**config.mk**
```make
export PLATFORM = ihp-sg13g2
export DESIGN_NAME = pipe_hazard_ctrl
export DESIGN_NICKNAME = d
export VERILOG_FILES = /design/src/rtl/pipe_hazard_ctrl.sv
export SDC_FILE = /design/constraint.sdc
export NUM_CORES = 1
export LEC_CHECK = 0
export BUFFER_PORTS_ARGS = -buffer_cell sg13g2_buf_2
export CORE_MARGIN = 20
export CORE_UTILIZATION = 61
export DETAILED_ROUTE_END_ITERATION = 16
export PLACE_DENSITY = 0.88
export SKIP_CTS_REPAIR_TIMING = 1
export SLEW_MARGIN = 20
export SYNTH_ARGS = -nofsm -noshare
export SYNTH_HDL_FRONTEND = slang
export SYNTH_SLANG_ARGS = --single-unit
```
**constraint.sdc**
```tcl
create_clock -name clk -period 3.61 [get_ports clk]
set_input_delay 0.5415 -clock clk [delete_from_list [all_inputs] [get_ports clk]]
set_output_delay 0.5415 -clock clk [all_outputs]
set_load 0.02 [all_outputs]
```
**src/rtl/pipe_hazard_ctrl.sv**
```systemverilog
// Pipeline hazard controller: per-stage stall/flush generation for load-use,
// EX redirects and memory wait states, plus stall/flush performance counters.
module pipe_hazard_ctrl #(
   parameter int unsigned DMEM_TIMEOUT = 255
) (
   input  logic        clk,
   input  logic        rst,
   input  logic [4:0]  id_rs1,
   input  logic [4:0]  id_rs2,
   input  logic        id_use_rs1,
   input  logic        id_use_rs2,
   input  logic [4:0]  ex_rd,
   input  logic        ex_is_load,
   input  logic        ex_redirect,
   input  logic        imem_ready,
   input  logic        dmem_req,
   input  logic        dmem_ready,
   output logic        pc_stall,
   output logic        if_id_stall,
   output logic        if_id_flush,
   output logic        id_ex_stall,
   output logic        id_ex_flush,
   output logic        ex_mem_stall,
   output logic        mem_wb_flush,
   output logic        dmem_timeout,
   output logic [31:0] stall_cycles,
   output logic [31:0] flush_events
);

   typedef enum logic {RUN, DWAIT} state_t;

   localparam logic [15:0] TIMEOUT_VAL = 16'(DMEM_TIMEOUT);

   state_t      state, state_next;
   logic [15:0] wait_cnt, wait_cnt_next;
   logic        kill_pending, kill_next;
   logic        timeout_fired, timeout_fired_next, timeout_next;
   logic        dwait, lu;

   assign dwait = dmem_req & ~dmem_ready;
   assign lu    = ex_is_load & (ex_rd != 5'd0) &
                  ((id_use_rs1 & (id_rs1 == ex_rd)) | (id_use_rs2 & (id_rs2 == ex_rd)));

   // Priority chain: data wait freezes everything, so a redirect in EX is re-presented later.
   always_comb begin
      pc_stall     = 1'b0;
      if_id_stall  = 1'b0;
      if_id_flush  = 1'b0;
      id_ex_stall  = 1'b0;
      id_ex_flush  = 1'b0;
      ex_mem_stall = 1'b0;
      mem_wb_flush = 1'b0;
      kill_next    = kill_pending;
      if (dwait) begin
         pc_stall     = 1'b1;
         if_id_stall  = 1'b1;
         id_ex_stall  = 1'b1;
         ex_mem_stall = 1'b1;
         mem_wb_flush = 1'b1;
      end else if (ex_redirect) begin
         if_id_flush = 1'b1;
         id_ex_flush = 1'b1;
         kill_next   = kill_pending | ~imem_ready;
      end else if (lu) begin
         pc_stall    = 1'b1;
         if_id_stall = 1'b1;
         id_ex_flush = 1'b1;
      end else if (kill_pending) begin
         pc_stall    = 1'b1;
         if_id_flush = 1'b1;
         if (imem_ready)
            kill_next = 1'b0;
      end else if (!imem_ready) begin
         pc_stall    = 1'b1;
         if_id_flush = 1'b1;
      end
   end

   // Wait counter saturates at the timeout; the fired flag keeps the pulse to one cycle.
   always_comb begin
      state_next         = state;
      wait_cnt_next      = wait_cnt;
      timeout_fired_next = timeout_fired;
      timeout_next       = 1'b0;
      case (state)
         RUN: begin
            timeout_fired_next = 1'b0;
            if (dwait) begin
               state_next    = DWAIT;
               wait_cnt_next = 16'd1;
            end
         end
         DWAIT: begin
            if (!dwait) begin
               state_next         = RUN;
               wait_cnt_next      = 16'd0;
               timeout_fired_next = 1'b0;
            end else begin
               if ((wait_cnt == TIMEOUT_VAL) && !timeout_fired) begin
                  timeout_next       = 1'b1;
                  timeout_fired_next = 1'b1;
               end
               if (wait_cnt != TIMEOUT_VAL)
                  wait_cnt_next = wait_cnt + 16'd1;
            end
         end
         default: state_next = RUN;
      endcase
   end

   always_ff @(posedge clk) begin
      if (rst) begin
         state         <= RUN;
         wait_cnt      <= 16'd0;
         kill_pending  <= 1'b0;
         timeout_fired <= 1'b0;
         dmem_timeout  <= 1'b0;
         stall_cycles  <= 32'd0;
         flush_events  <= 32'd0;
      end else begin
         state         <= state_next;
         wait_cnt      <= wait_cnt_next;
         kill_pending  <= kill_next;
         timeout_fired <= timeout_fired_next;
         dmem_timeout  <= timeout_next;
         stall_cycles  <= stall_cycles + {31'd0, pc_stall};
         flush_events  <= flush_events + {31'd0, id_ex_flush};
      end
   end

   // Stall must dominate flush inside every pipeline register.
   assert property (@(posedge clk) !(if_id_stall && if_id_flush));
   assert property (@(posedge clk) !(id_ex_stall && id_ex_flush));

endmodule

```
==> impl_metrics.json, run 1 <==
{
  "area_growth_pct": 20.91,
  "netlist_area_um2": 8842,
  "tightest_slew_ns": 0.3746,
  "crit_chain": "buf_2 > xor2_1 > nor4_1 > a22oi_1 > o21ai_1 > and2_1 > buf_2",
  "tns_ns": 0,
  "regArea_um2": 4115,
  "wl_per_cell_um": 22.15,
  "grt-ovfl-total": 0,
  "rsz0062_at_grt": "no",
  "required_ns": 3.07,
  "synth_cells": 544,
  "period_needed_ns": 2.376,
  "yosys_warnings": 1,
  "final.period_utilization_pct": 65.82,
  "grt_pass1_vias": 4084,
  "placedCellCount": 719,
  "powerDensity_nw_per_um2": 183.4,
  "hpwlAfterDp_um": 13270,
  "route.detailed.drc": 0,
  "critPathBufInv": 2,
  "syn_avg_cell_area_um2": 16.25,
  "maxCapViolations": 0,
  "htree_levels": 4,
  "finalClockSkew_ns": 0.004103,
  "cts_made_buffers": 17,
  "ys_seq_area_share_pct": 46.54,
  "dieArea_um2": 25730,
  "multi_input_area_um2": 4302,
  "yosysUniqueCellTypes": 35,
  "io_pins": 96,
  "slowest_delay_ns": 0.31,
  "hold_slack_ns": 0.2506,
  "crit_path_frequent_cell": "buf_2",
  "clock_path_buffers": 2,
  "clkTransAtPathRegs_ns": 0.04,
  "ir_drop_mv": 1.969,
  "fin_util_pct": 76.03,
  "grt_max_degree": 17,
  "core_um2": 14060,
  "taps": 0,
  "drtPass1Iterations": 4,
  "layout.cells.non_filler": 748,
  "power.total_mw": 1.961,
  "drv_fanout": 1,
  "fillerInstances": 610,
  "clkSinkCount": 84,
  "nNetsFinal": 762,
  "n_antenna_cell": 0,
  "gp_congestion": 0.5211,
  "via_per_inst": 5.545,
  "timing_worst_setup_path_type": "in -> out",
  "worstPathMaxFanout": 8,
  "layout_common_cells": "buf_2, dfrbpq_1, tiehi",
  "failed_checks": "fanout limit",
  "crit_slowest_cell": "o21ai_1",
  "grt_first_pass_wirelength_um": 26650,
  "layout_commonest_cell": "buf_2",
  "drive_gt1_share_pct": 15.64,
  "clk_latency_ns": 0.34,
  "start_util_pct": 62.88,
  "worst_slack_ns": 1.234,
  "track_usage_pct": 8.919,
  "max_freq_ghz": 0.4209,
  "synth-seq-cells": 84,
  "critical_path.top_delay_family": "compound AO/OA/AOI/OAI gates",
  "die_h_um": 160.4,
  "slew_violations": 0,
  "end_kind": "output pin",
  "routed-via-count": 4148,
  "leakagePower_nw": 271.9,
  "antenna_left": 0,
  "final_cell_area_um2": 10690,
  "drt_iter0_drc": 249,
  "worstSetupStartpointType": "input port",
  "cts-root-buf": "buf_4",
  "min_path_type": "reg -> reg",
  "setup_viol": 0,
  "cts_tree": "done",
  "wirelength_um": 16570,
  "die-width_um": 160.4,
  "port_buffers": 95,
  "pre_cts_ws_ns": 1.253,
  "hold_violations": 0,
  "relSlewSlack_pct": 85.06,
  "placed_area_um2": 10230,
  "status": "finished, violations left",
  "critical_path_arrival_ns": 1.83,
  "rows": 31,
  "antenna_found_initial": 0
}
[kinds of logic (layout without fill, tap and decap cells)]
| family | after synthesis | after routing | share of synthesized area [%] |
|---|---|---|---|
| DFF | 84 | 84 | 46.54 |
| other | 1 | 84 | 0.08209 |
| muxes | 48 | 48 | 9.850 |
| AOI/OAI and AO/OA | 43 | 43 | 5.067 |
| xor gates and xnor gates | 27 | 27 | 4.433 |
| buffers and inverters | 54 | 175 | 4.720 |
| and+or+nand+nor | 287 | 287 | 29.30 |
[worst register-to-register path, stage by stage, from the launching register on]
cell and delay [ns]:
dfrbpq_1 0.24, nand3_1 0.16, nor4_2 0.34, nand4_1 0.18, o21ai_1 0.31, buf_1 0.20
nand4_1 0.14, mux2_1 0.17
[state kept, by name (all words and copies together) (netlist names)]
signal / flops
wait_cnt: 16
flush_events: 32
timeout_fired: 1
state: 1
dmem_timeout: 1
stall_cycles: 32
kill_pending: 1
[synth_stat cells (all sizes together)]
library cell   n  area share, %
and2          22            2.3
buf           33            3.3
nor2          80            6.6
o21ai         11            1.1
xor2          13            2.1
dfrbpq        84             47
and3           4           0.57
nand2         23            1.9
a221oi         1           0.16
inv           21            1.4
mux2          48            9.9
nand3         40            4.1
a22oi          4           0.49
nor3           9            1.0
or4            2           0.33
nor2b         53            5.4
and4          11            1.8
a21o          11            1.6
nand3b         1           0.14
a21oi         16            1.7
nand2b         7           0.78
nand4         24            3.0
or3            1           0.14
or2            2           0.21
tiehi          1          0.082
nor4           8            1.1
xnor2         14            2.3
[layout make-up]
type | count | area share, %
Multi-Input combinational cell | 405 | 40.24
Sequential cell | 84 | 38.49
Timing Repair Buffer | 125 | 10.10
Tie cell | 84 | 5.703
Clock buffer | 17 | 3.666
Inverter | 21 | 1.188
Clock inverter | 12 | 0.6110
[path summary, 6_finish.rpt]
| kind | start | to | slack (ns) | depth (start not counted) |
|---|---|---|---|---|
| min reg2reg | timeout_fired$_SDFFE_PP0P_ | dmem_timeout$_SDFF_PP0_ | 0.25 | 1 |
| min | timeout_fired$_SDFFE_PP0P_ | dmem_timeout$_SDFF_PP0_ | 0.25 | 1 |
| max reg2reg | flush_events[0]$_SDFF_PP0_ | flush_events[27]$_SDFF_PP0_ | 1.76 | 7 |
| max | ex_rd[2] | id_ex_flush | 1.23 | 7 |
[routing by layer]
layer / vias to the layer above / share of wire (%) / GRT usage (%) / routed length (µm)
Metal5: - / 0 / 0 / 0
Metal4: 0 / 3.3 / 0 / 548
Metal3: 97 / 36 / 11.36 / 5925
Metal2: 1817 / 61 / 26.17 / 10090
Metal1: 2234 / - / - / -
[report_power, final]
part | switching (mW) | total [mW] | internal, mW
logic | 0.0605 | 0.0923 | 0.0317
registers | 0.00476 | 1.27 | 1.27
clock network | 0.254 | 0.599 | 0.344
(Power assumes the default switching activity.)
==> run 2, diff against run 1 <==
- CORE_UTILIZATION: 61 -> 57
- PLACE_DENSITY: 0.88 -> 0.83
- clock period: 3.61 -> 2.3 ns (I/O delays scaled with it)
==> impl_metrics.json, run 2 (synthesis gave the netlist of run 1 again) <==
{
  "grt_pass1_vias": 4102,
  "setup_viol": 0,
  "pwr-share-seq_pct": 64.8,
  "pwr-share-clk_pct": 30.5,
  "maxCapViolations": 0,
  "cts_made_buffers": 17,
  "cts_tree": "done",
  "combPwrFrac_pct": 4.7,
  "status": "finished, violations left",
  "grt_max_degree": 17,
  "rsz0062_at_grt": "no",
  "slew_violations": 0,
  "nNetsFinal": 766,
  "grt_first_pass_wirelength_um": 26210,
  "multi_input_area_um2": 4302,
  "drtPass1Iterations": 4,
  "worstSetupStartpointType": "input port",
  "fin_util_pct": 71.28,
  "clk_latency_ns": 0.34,
  "taps": 0,
  "wl_per_cell_um": 21.76,
  "clkTransAtPathRegs_ns": 0.04,
  "port_buffers": 95,
  "core_um2": 15040,
  "netSwitchingPower_mw": 0.5011,
  "clock_path_buffers": 2,
  "p_sw_share_pct": 16.28,
  "track_usage_pct": 8.394,
  "min_path_type": "in -> reg",
  "regArea_um2": 4115,
  "hpwlAfterDp_um": 13040,
  "rows": 32,
  "period_needed_ns": 1.927,
  "hold_violations": 0,
  "drv_fanout": 1,
  "ir_drop_mv": 5.203,
  "final.period_utilization_pct": 83.77,
  "die-width_um": 164.5,
  "slowest_delay_ns": 0.30,
  "failed_checks": "fanout limit",
  "via_per_inst": 5.475,
  "drt_iter0_drc": 191,
  "routed-via-count": 4117,
  "area_growth_pct": 21.24,
  "layout_commonest_cell": "buf_2",
  "antenna_found_initial": 0,
  "end_kind": "output pin",
  "crit_chain": "buf_2 > xor2_1 > nor4_1 > a22oi_1 > o21ai_1 > and2_1 > buf_2",
  "internal-power_mw": 2.576,
  "die_h_um": 164.5,
  "wirelength_um": 16370,
  "gp_congestion": 0.5054,
  "grt-ovfl-total": 0,
  "max_freq_ghz": 0.5190,
  "fillerInstances": 695,
  "cts-root-buf": "buf_4",
  "tns_ns": 0,
  "route.detailed.drc": 0,
  "tightest_slew_ns": 0.4133,
  "critical_path_arrival_ns": 1.58,
  "top_regs": "flush_events x32, stall_cycles x32, wait_cnt x16",
  "io_pins": 96,
  "layout_common_cells": "buf_2, dfrbpq_1, tiehi",
  "powerDensity_nw_per_um2": 287.1,
  "clkSinkCount": 84,
  "relSlewSlack_pct": 83.52,
  "timing_worst_setup_path_type": "in -> out",
  "antenna_left": 0,
  "final_cell_area_um2": 10720,
  "leakagePower_nw": 330.9,
  "crit_slowest_cell": "o21ai_1",
  "n_antenna_cell": 0,
  "required_ns": 1.96,
  "drive_gt1_share_pct": 15.56,
  "crit_path_frequent_cell": "buf_2",
  "dieArea_um2": 27080,
  "htree_levels": 4,
  "start_util_pct": 58.80,
  "worstPathMaxFanout": 8,
  "finalClockSkew_ns": 0.006801,
  "placed_area_um2": 10260
}
-- run 2: changes by cell type in the layout (fill, tap and decap cells not counted) --
cell	delta
buf_1	+4
-- run 2: routing by layer --
layer / share of wire [%] / routed length (µm) / GRT usage, %
Metal3: 38 / 6253 / 11.56
Metal5: 0.012 / 2 / 0
Metal2: 59 / 9691 / 23.11
Metal4: 2.6 / 419 / 0.3059
-- run 2: critical path: cells and delay by family --
kind / cells / cell delay (ns)
XOR/XNOR: 1 / 0.11
buffers and inverters: 2 / 0.19
AO/OA/AOI/OAI: 2 / 0.58
AND/OR/NAND/NOR: 2 / 0.36
-- run 2: worst paths after layout --
check | cells past startpoint | startpoint | slack, ns | endpoint
setup / recovery | 7 | ex_rd[0] | 0.37 | id_ex_flush
hold / removal | 3 | imem_ready | 0.25 | kill_pending$_SDFFE_PP0P_
setup reg to reg | 7 | flush_events[0]$_SDFF_PP0_ | 0.57 | flush_events[20]$_SDFF_PP0_
hold reg to reg | 1 | timeout_fired$_SDFFE_PP0P_ | 0.26 | dmem_timeout$_SDFF_PP0_
-- run 2: cell type report --
class / count / share of cell area, %
Clock inverter: 12 / 0.6093
Inverter: 21 / 1.185
Tie cell: 84 / 5.687
Timing Repair Buffer: 129 / 10.34
Sequential cell: 84 / 38.39
Clock buffer: 17 / 3.656
Multi-Input combinational cell: 405 / 40.13
-- run 2: per-stage QoR --
stage / hold slack, ns / total power [mW] / cells / worst slack [ns]
floorplan: 0.2354 / 2.107 / 627 / 0.7123
global placement: 0.2399 / 2.149 / 723 / 0.3667
detailed placement: 0.2510 / 2.156 / 723 / 0.2992
CTS: 0.2309 / 3.096 / 752 / 0.3749
global route: 0.2366 / 3.169 / 752 / 0.2157
finish: 0.2487 / 3.077 / 752 / 0.3733
-- run 2: power by group through the flow --
stage	logic, mW	clock network [mW]	registers, mW
CTS	0.141	0.961	1.99
floorplan	0.0900	0	2.02
global placement	0.135	0	2.01
global route	0.161	1.02	1.99
detailed placement	0.141	0	2.02
finish	0.144	0.940	1.99
==> run 3, diff against run 2 <==
- ABC_AREA: unset -> 1
- CORE_UTILIZATION: 57 -> 49
- PLACE_DENSITY: 0.83 -> 0.77
- clock period: 2.3 -> 1.71 ns (I/O delays scaled with it)
==> impl_metrics.json, run 3 <==
{
  "clk_latency_ns": 0.33,
  "yosysMostFrequentCell": "nor2_1",
  "cts_made_buffers": 17,
  "grt_max_degree": 17,
  "cts-root-buf": "buf_4",
  "netlist_top_cells_area": "dfrbpq_1, nor2_1, nor3_1",
  "taps": 0,
  "yosys_warnings": 1,
  "end_kind": "flop",
  "die-width_um": 162.3,
  "routed-via-count": 4065,
  "drv_fanout": 1,
  "slowest_delay_ns": 0.22,
  "ys_seq_area_share_pct": 56.14,
  "status": "finished, violations left",
  "n_antenna_cell": 0,
  "rsz0062_at_grt": "yes",
  "hpwlAfterDp_um": 12160,
  "netSwitchingPower_mw": 0.6291,
  "max_freq_ghz": 0.4109,
  "synth_top_area_share_pct": 56.14,
  "timing_worst_setup_path_type": "in -> reg",
  "io_pins": 96,
  "clock_path_buffers": 2,
  "pwr-share-seq_pct": 65.2,
  "critPathBufInv": 2,
  "netlist_area_um2": 7330,
  "crit_start": "ex_rd[3]",
  "antenna_left": 0,
  "failed_checks": "fanout limit, setup timing",
  "start_util_pct": 51.31,
  "rows": 31,
  "internal-power_mw": 3.472,
  "synth_commonest_cells": "nor2_1, dfrbpq_1, inv_1",
  "dieArea_um2": 26340,
  "leakagePower_nw": 290.4,
  "combPwrFrac_pct": 4.7,
  "antenna_found_initial": 0,
  "area_growth_pct": 44.60,
  "grt_pass1_vias": 3805,
  "layout_common_cells": "buf_1, buf_2, tiehi",
  "yosysUniqueCellTypes": 25,
  "crit_slowest_cell": "nor3_2",
  "grt_first_pass_wirelength_um": 23340,
  "wl_per_cell_um": 19.67,
  "wirelength_um": 15970,
  "period_needed_ns": 2.434,
  "top_regs": "flush_events x32, stall_cycles x32, wait_cnt x16",
  "p_sw_share_pct": 15.34,
  "htree_levels": 4,
  "crit_chain": "buf_8 > inv_4 > nand2_1 > nand2_2 > nor2_2 > nand3_1 > nand2_2 > nand2_2 > nand2_2 > nand4_1 > nor3_2 > nand4_1 > nor3_2 > nand4_1 > nor3_2 > nand4_1 > nor3_2 > nand3_1 > nor3_2 > and2_1 > nor2_2 > nor2_2",
  "setup_viol": 32,
  "min_path_type": "in -> reg",
  "clkTransAtPathRegs_ns": 0.03,
  "worst_slack_ns": -0.7236,
  "critical_path.top_delay_family": "simple AND/OR/NAND/NOR gates",
  "hp-start": "rst",
  "tightest_slew_ns": 0.3415,
  "drtPass1Iterations": 4,
  "layout_commonest_cell": "buf_1",
  "core_um2": 14290,
  "drive_gt1_share_pct": 27.09,
  "track_usage_pct": 7.795,
  "crit_path_frequent_cell": "nor3_2",
  "placed_area_um2": 9493,
  "syn_avg_cell_area_um2": 15.21,
  "drt_iter0_drc": 219,
  "yosys_most_used_dff": "dfrbpq_1",
  "power.total_mw": 4.101,
  "grt-ovfl-total": 0,
  "pwr-share-clk_pct": 30.1,
  "relSlewSlack_pct": 86.38,
  "final_cell_area_um2": 10600,
  "synth-seq-cells": 84,
  "hold_violations": 0,
  "maxCapViolations": 0,
  "die_h_um": 162.3,
  "clkSinkCount": 84,
  "slew_violations": 0,
  "ir_drop_mv": 7.011,
  "final.period_utilization_pct": 142.3,
  "via_per_inst": 5.006,
  "powerDensity_nw_per_um2": 386.9,
  "synth_cells": 482,
  "required_ns": 1.92,
  "worstPathMaxFanout": 5,
  "nNetsFinal": 826,
  "port_buffers": 95,
  "gp_congestion": 0.5312,
  "route.detailed.drc": 0,
  "cts_tree": "done",
  "yosysTopAreaCell": "dfrbpq_1",
  "finalClockSkew_ns": 0.003017,
  "r2r_start": "flush_events[0]$_SDFF_PP0_",
  "critical_path_arrival_ns": 2.64,
  "pre_cts_ws_ns": -0.9357,
  "worstSetupStartpointType": "input port"
}
-- run 3: cell types whose count changed in the layout (fill, tap and decap cells not counted), moves of 14 or more --
| cell | delta |
|---|---|
| nand2_2 | +22 |
| inv_1 | +37 |
| mux2_1 | -48 |
| nor2b_1 | -48 |
| buf_1 | +84 |
| nor3_1 | +44 |
| nor3_2 | +21 |
| nand3_1 | -32 |
| nor2_2 | +19 |
| inv_2 | +14 |
-- run 3: power groups by stage --
stage	Clock (mW)	Combinational, mW	Sequential, mW
6_report	1.23	0.192	2.68
3_3_place_gp	0	0.152	2.70
2_1_floorplan	0	0.0827	2.71
4_1_cts	1.26	0.159	2.67
5_1_grt	1.34	0.212	2.67
3_5_place_dp	0	0.158	2.70
-- run 3: cell type report --
class / instances / area (µm²)
sequential: 84 / 4121
fill: 664 / 3687
multi-input combinational: 315 / 2997
timing repair buffer: 228 / 1992
tie: 84 / 609.6
inverter: 72 / 422.8
clock buffer: 17 / 391.9
clock inverter: 12 / 65.32
-- run 3: path summary, 6_finish.rpt --
kind | end | slack (ns) | depth (start not counted)
max | flush_events[30]$_SDFF_PP0_ | -0.72 | 22
min | flush_events[17]$_SDFF_PP0_ | 0.10 | 2
max reg2reg | flush_events[30]$_SDFF_PP0_ | -0.51 | 13
min reg2reg | dmem_timeout$_SDFF_PP0_ | 0.27 | 1
-- run 3: routing by layer --
| layer | wire [µm] | part of all wire (%) | GRT usage [%] | vias to the layer above |
|---|---|---|---|---|
| Metal1 | - | - | - | 2169 |
| Metal2 | 9170 | 57 | 21.62 | 1749 |
| Metal3 | 5917 | 37 | 10.36 | 145 |
| Metal4 | 868 | 5.4 | 0.6981 | 2 |
| Metal5 | 13 | 0.081 | 0 | - |
-- run 3: kinds of logic (layout without fill, tap and decap cells) --
family / count (synthesis) / count (layout) / synth area share, %
XOR/XNOR: 5 / 5 / 0.9901
flip-flops: 84 / 84 / 56.14
AO/OA/AOI/OAI: 26 / 26 / 3.218
AND/OR/NAND/NOR: 284 / 284 / 33.17
other: 1 / 84 / 0.09901
buffers and inverters: 82 / 329 / 6.386
-- run 3: per-stage QoR --
step	instances	utilization, %	hold WS, ns	TNS, ns
after CTS	777	69.65	0.09711	-9.846
after floorplan	565	-	0.2363	-16.22
final	812	74.19	0.1026	-12.06
after detailed placement	748	66.45	0.2556	-23.56
after global routing	812	74.19	0.08945	-17.75
after global placement	748	66.45	0.2445	-18.12
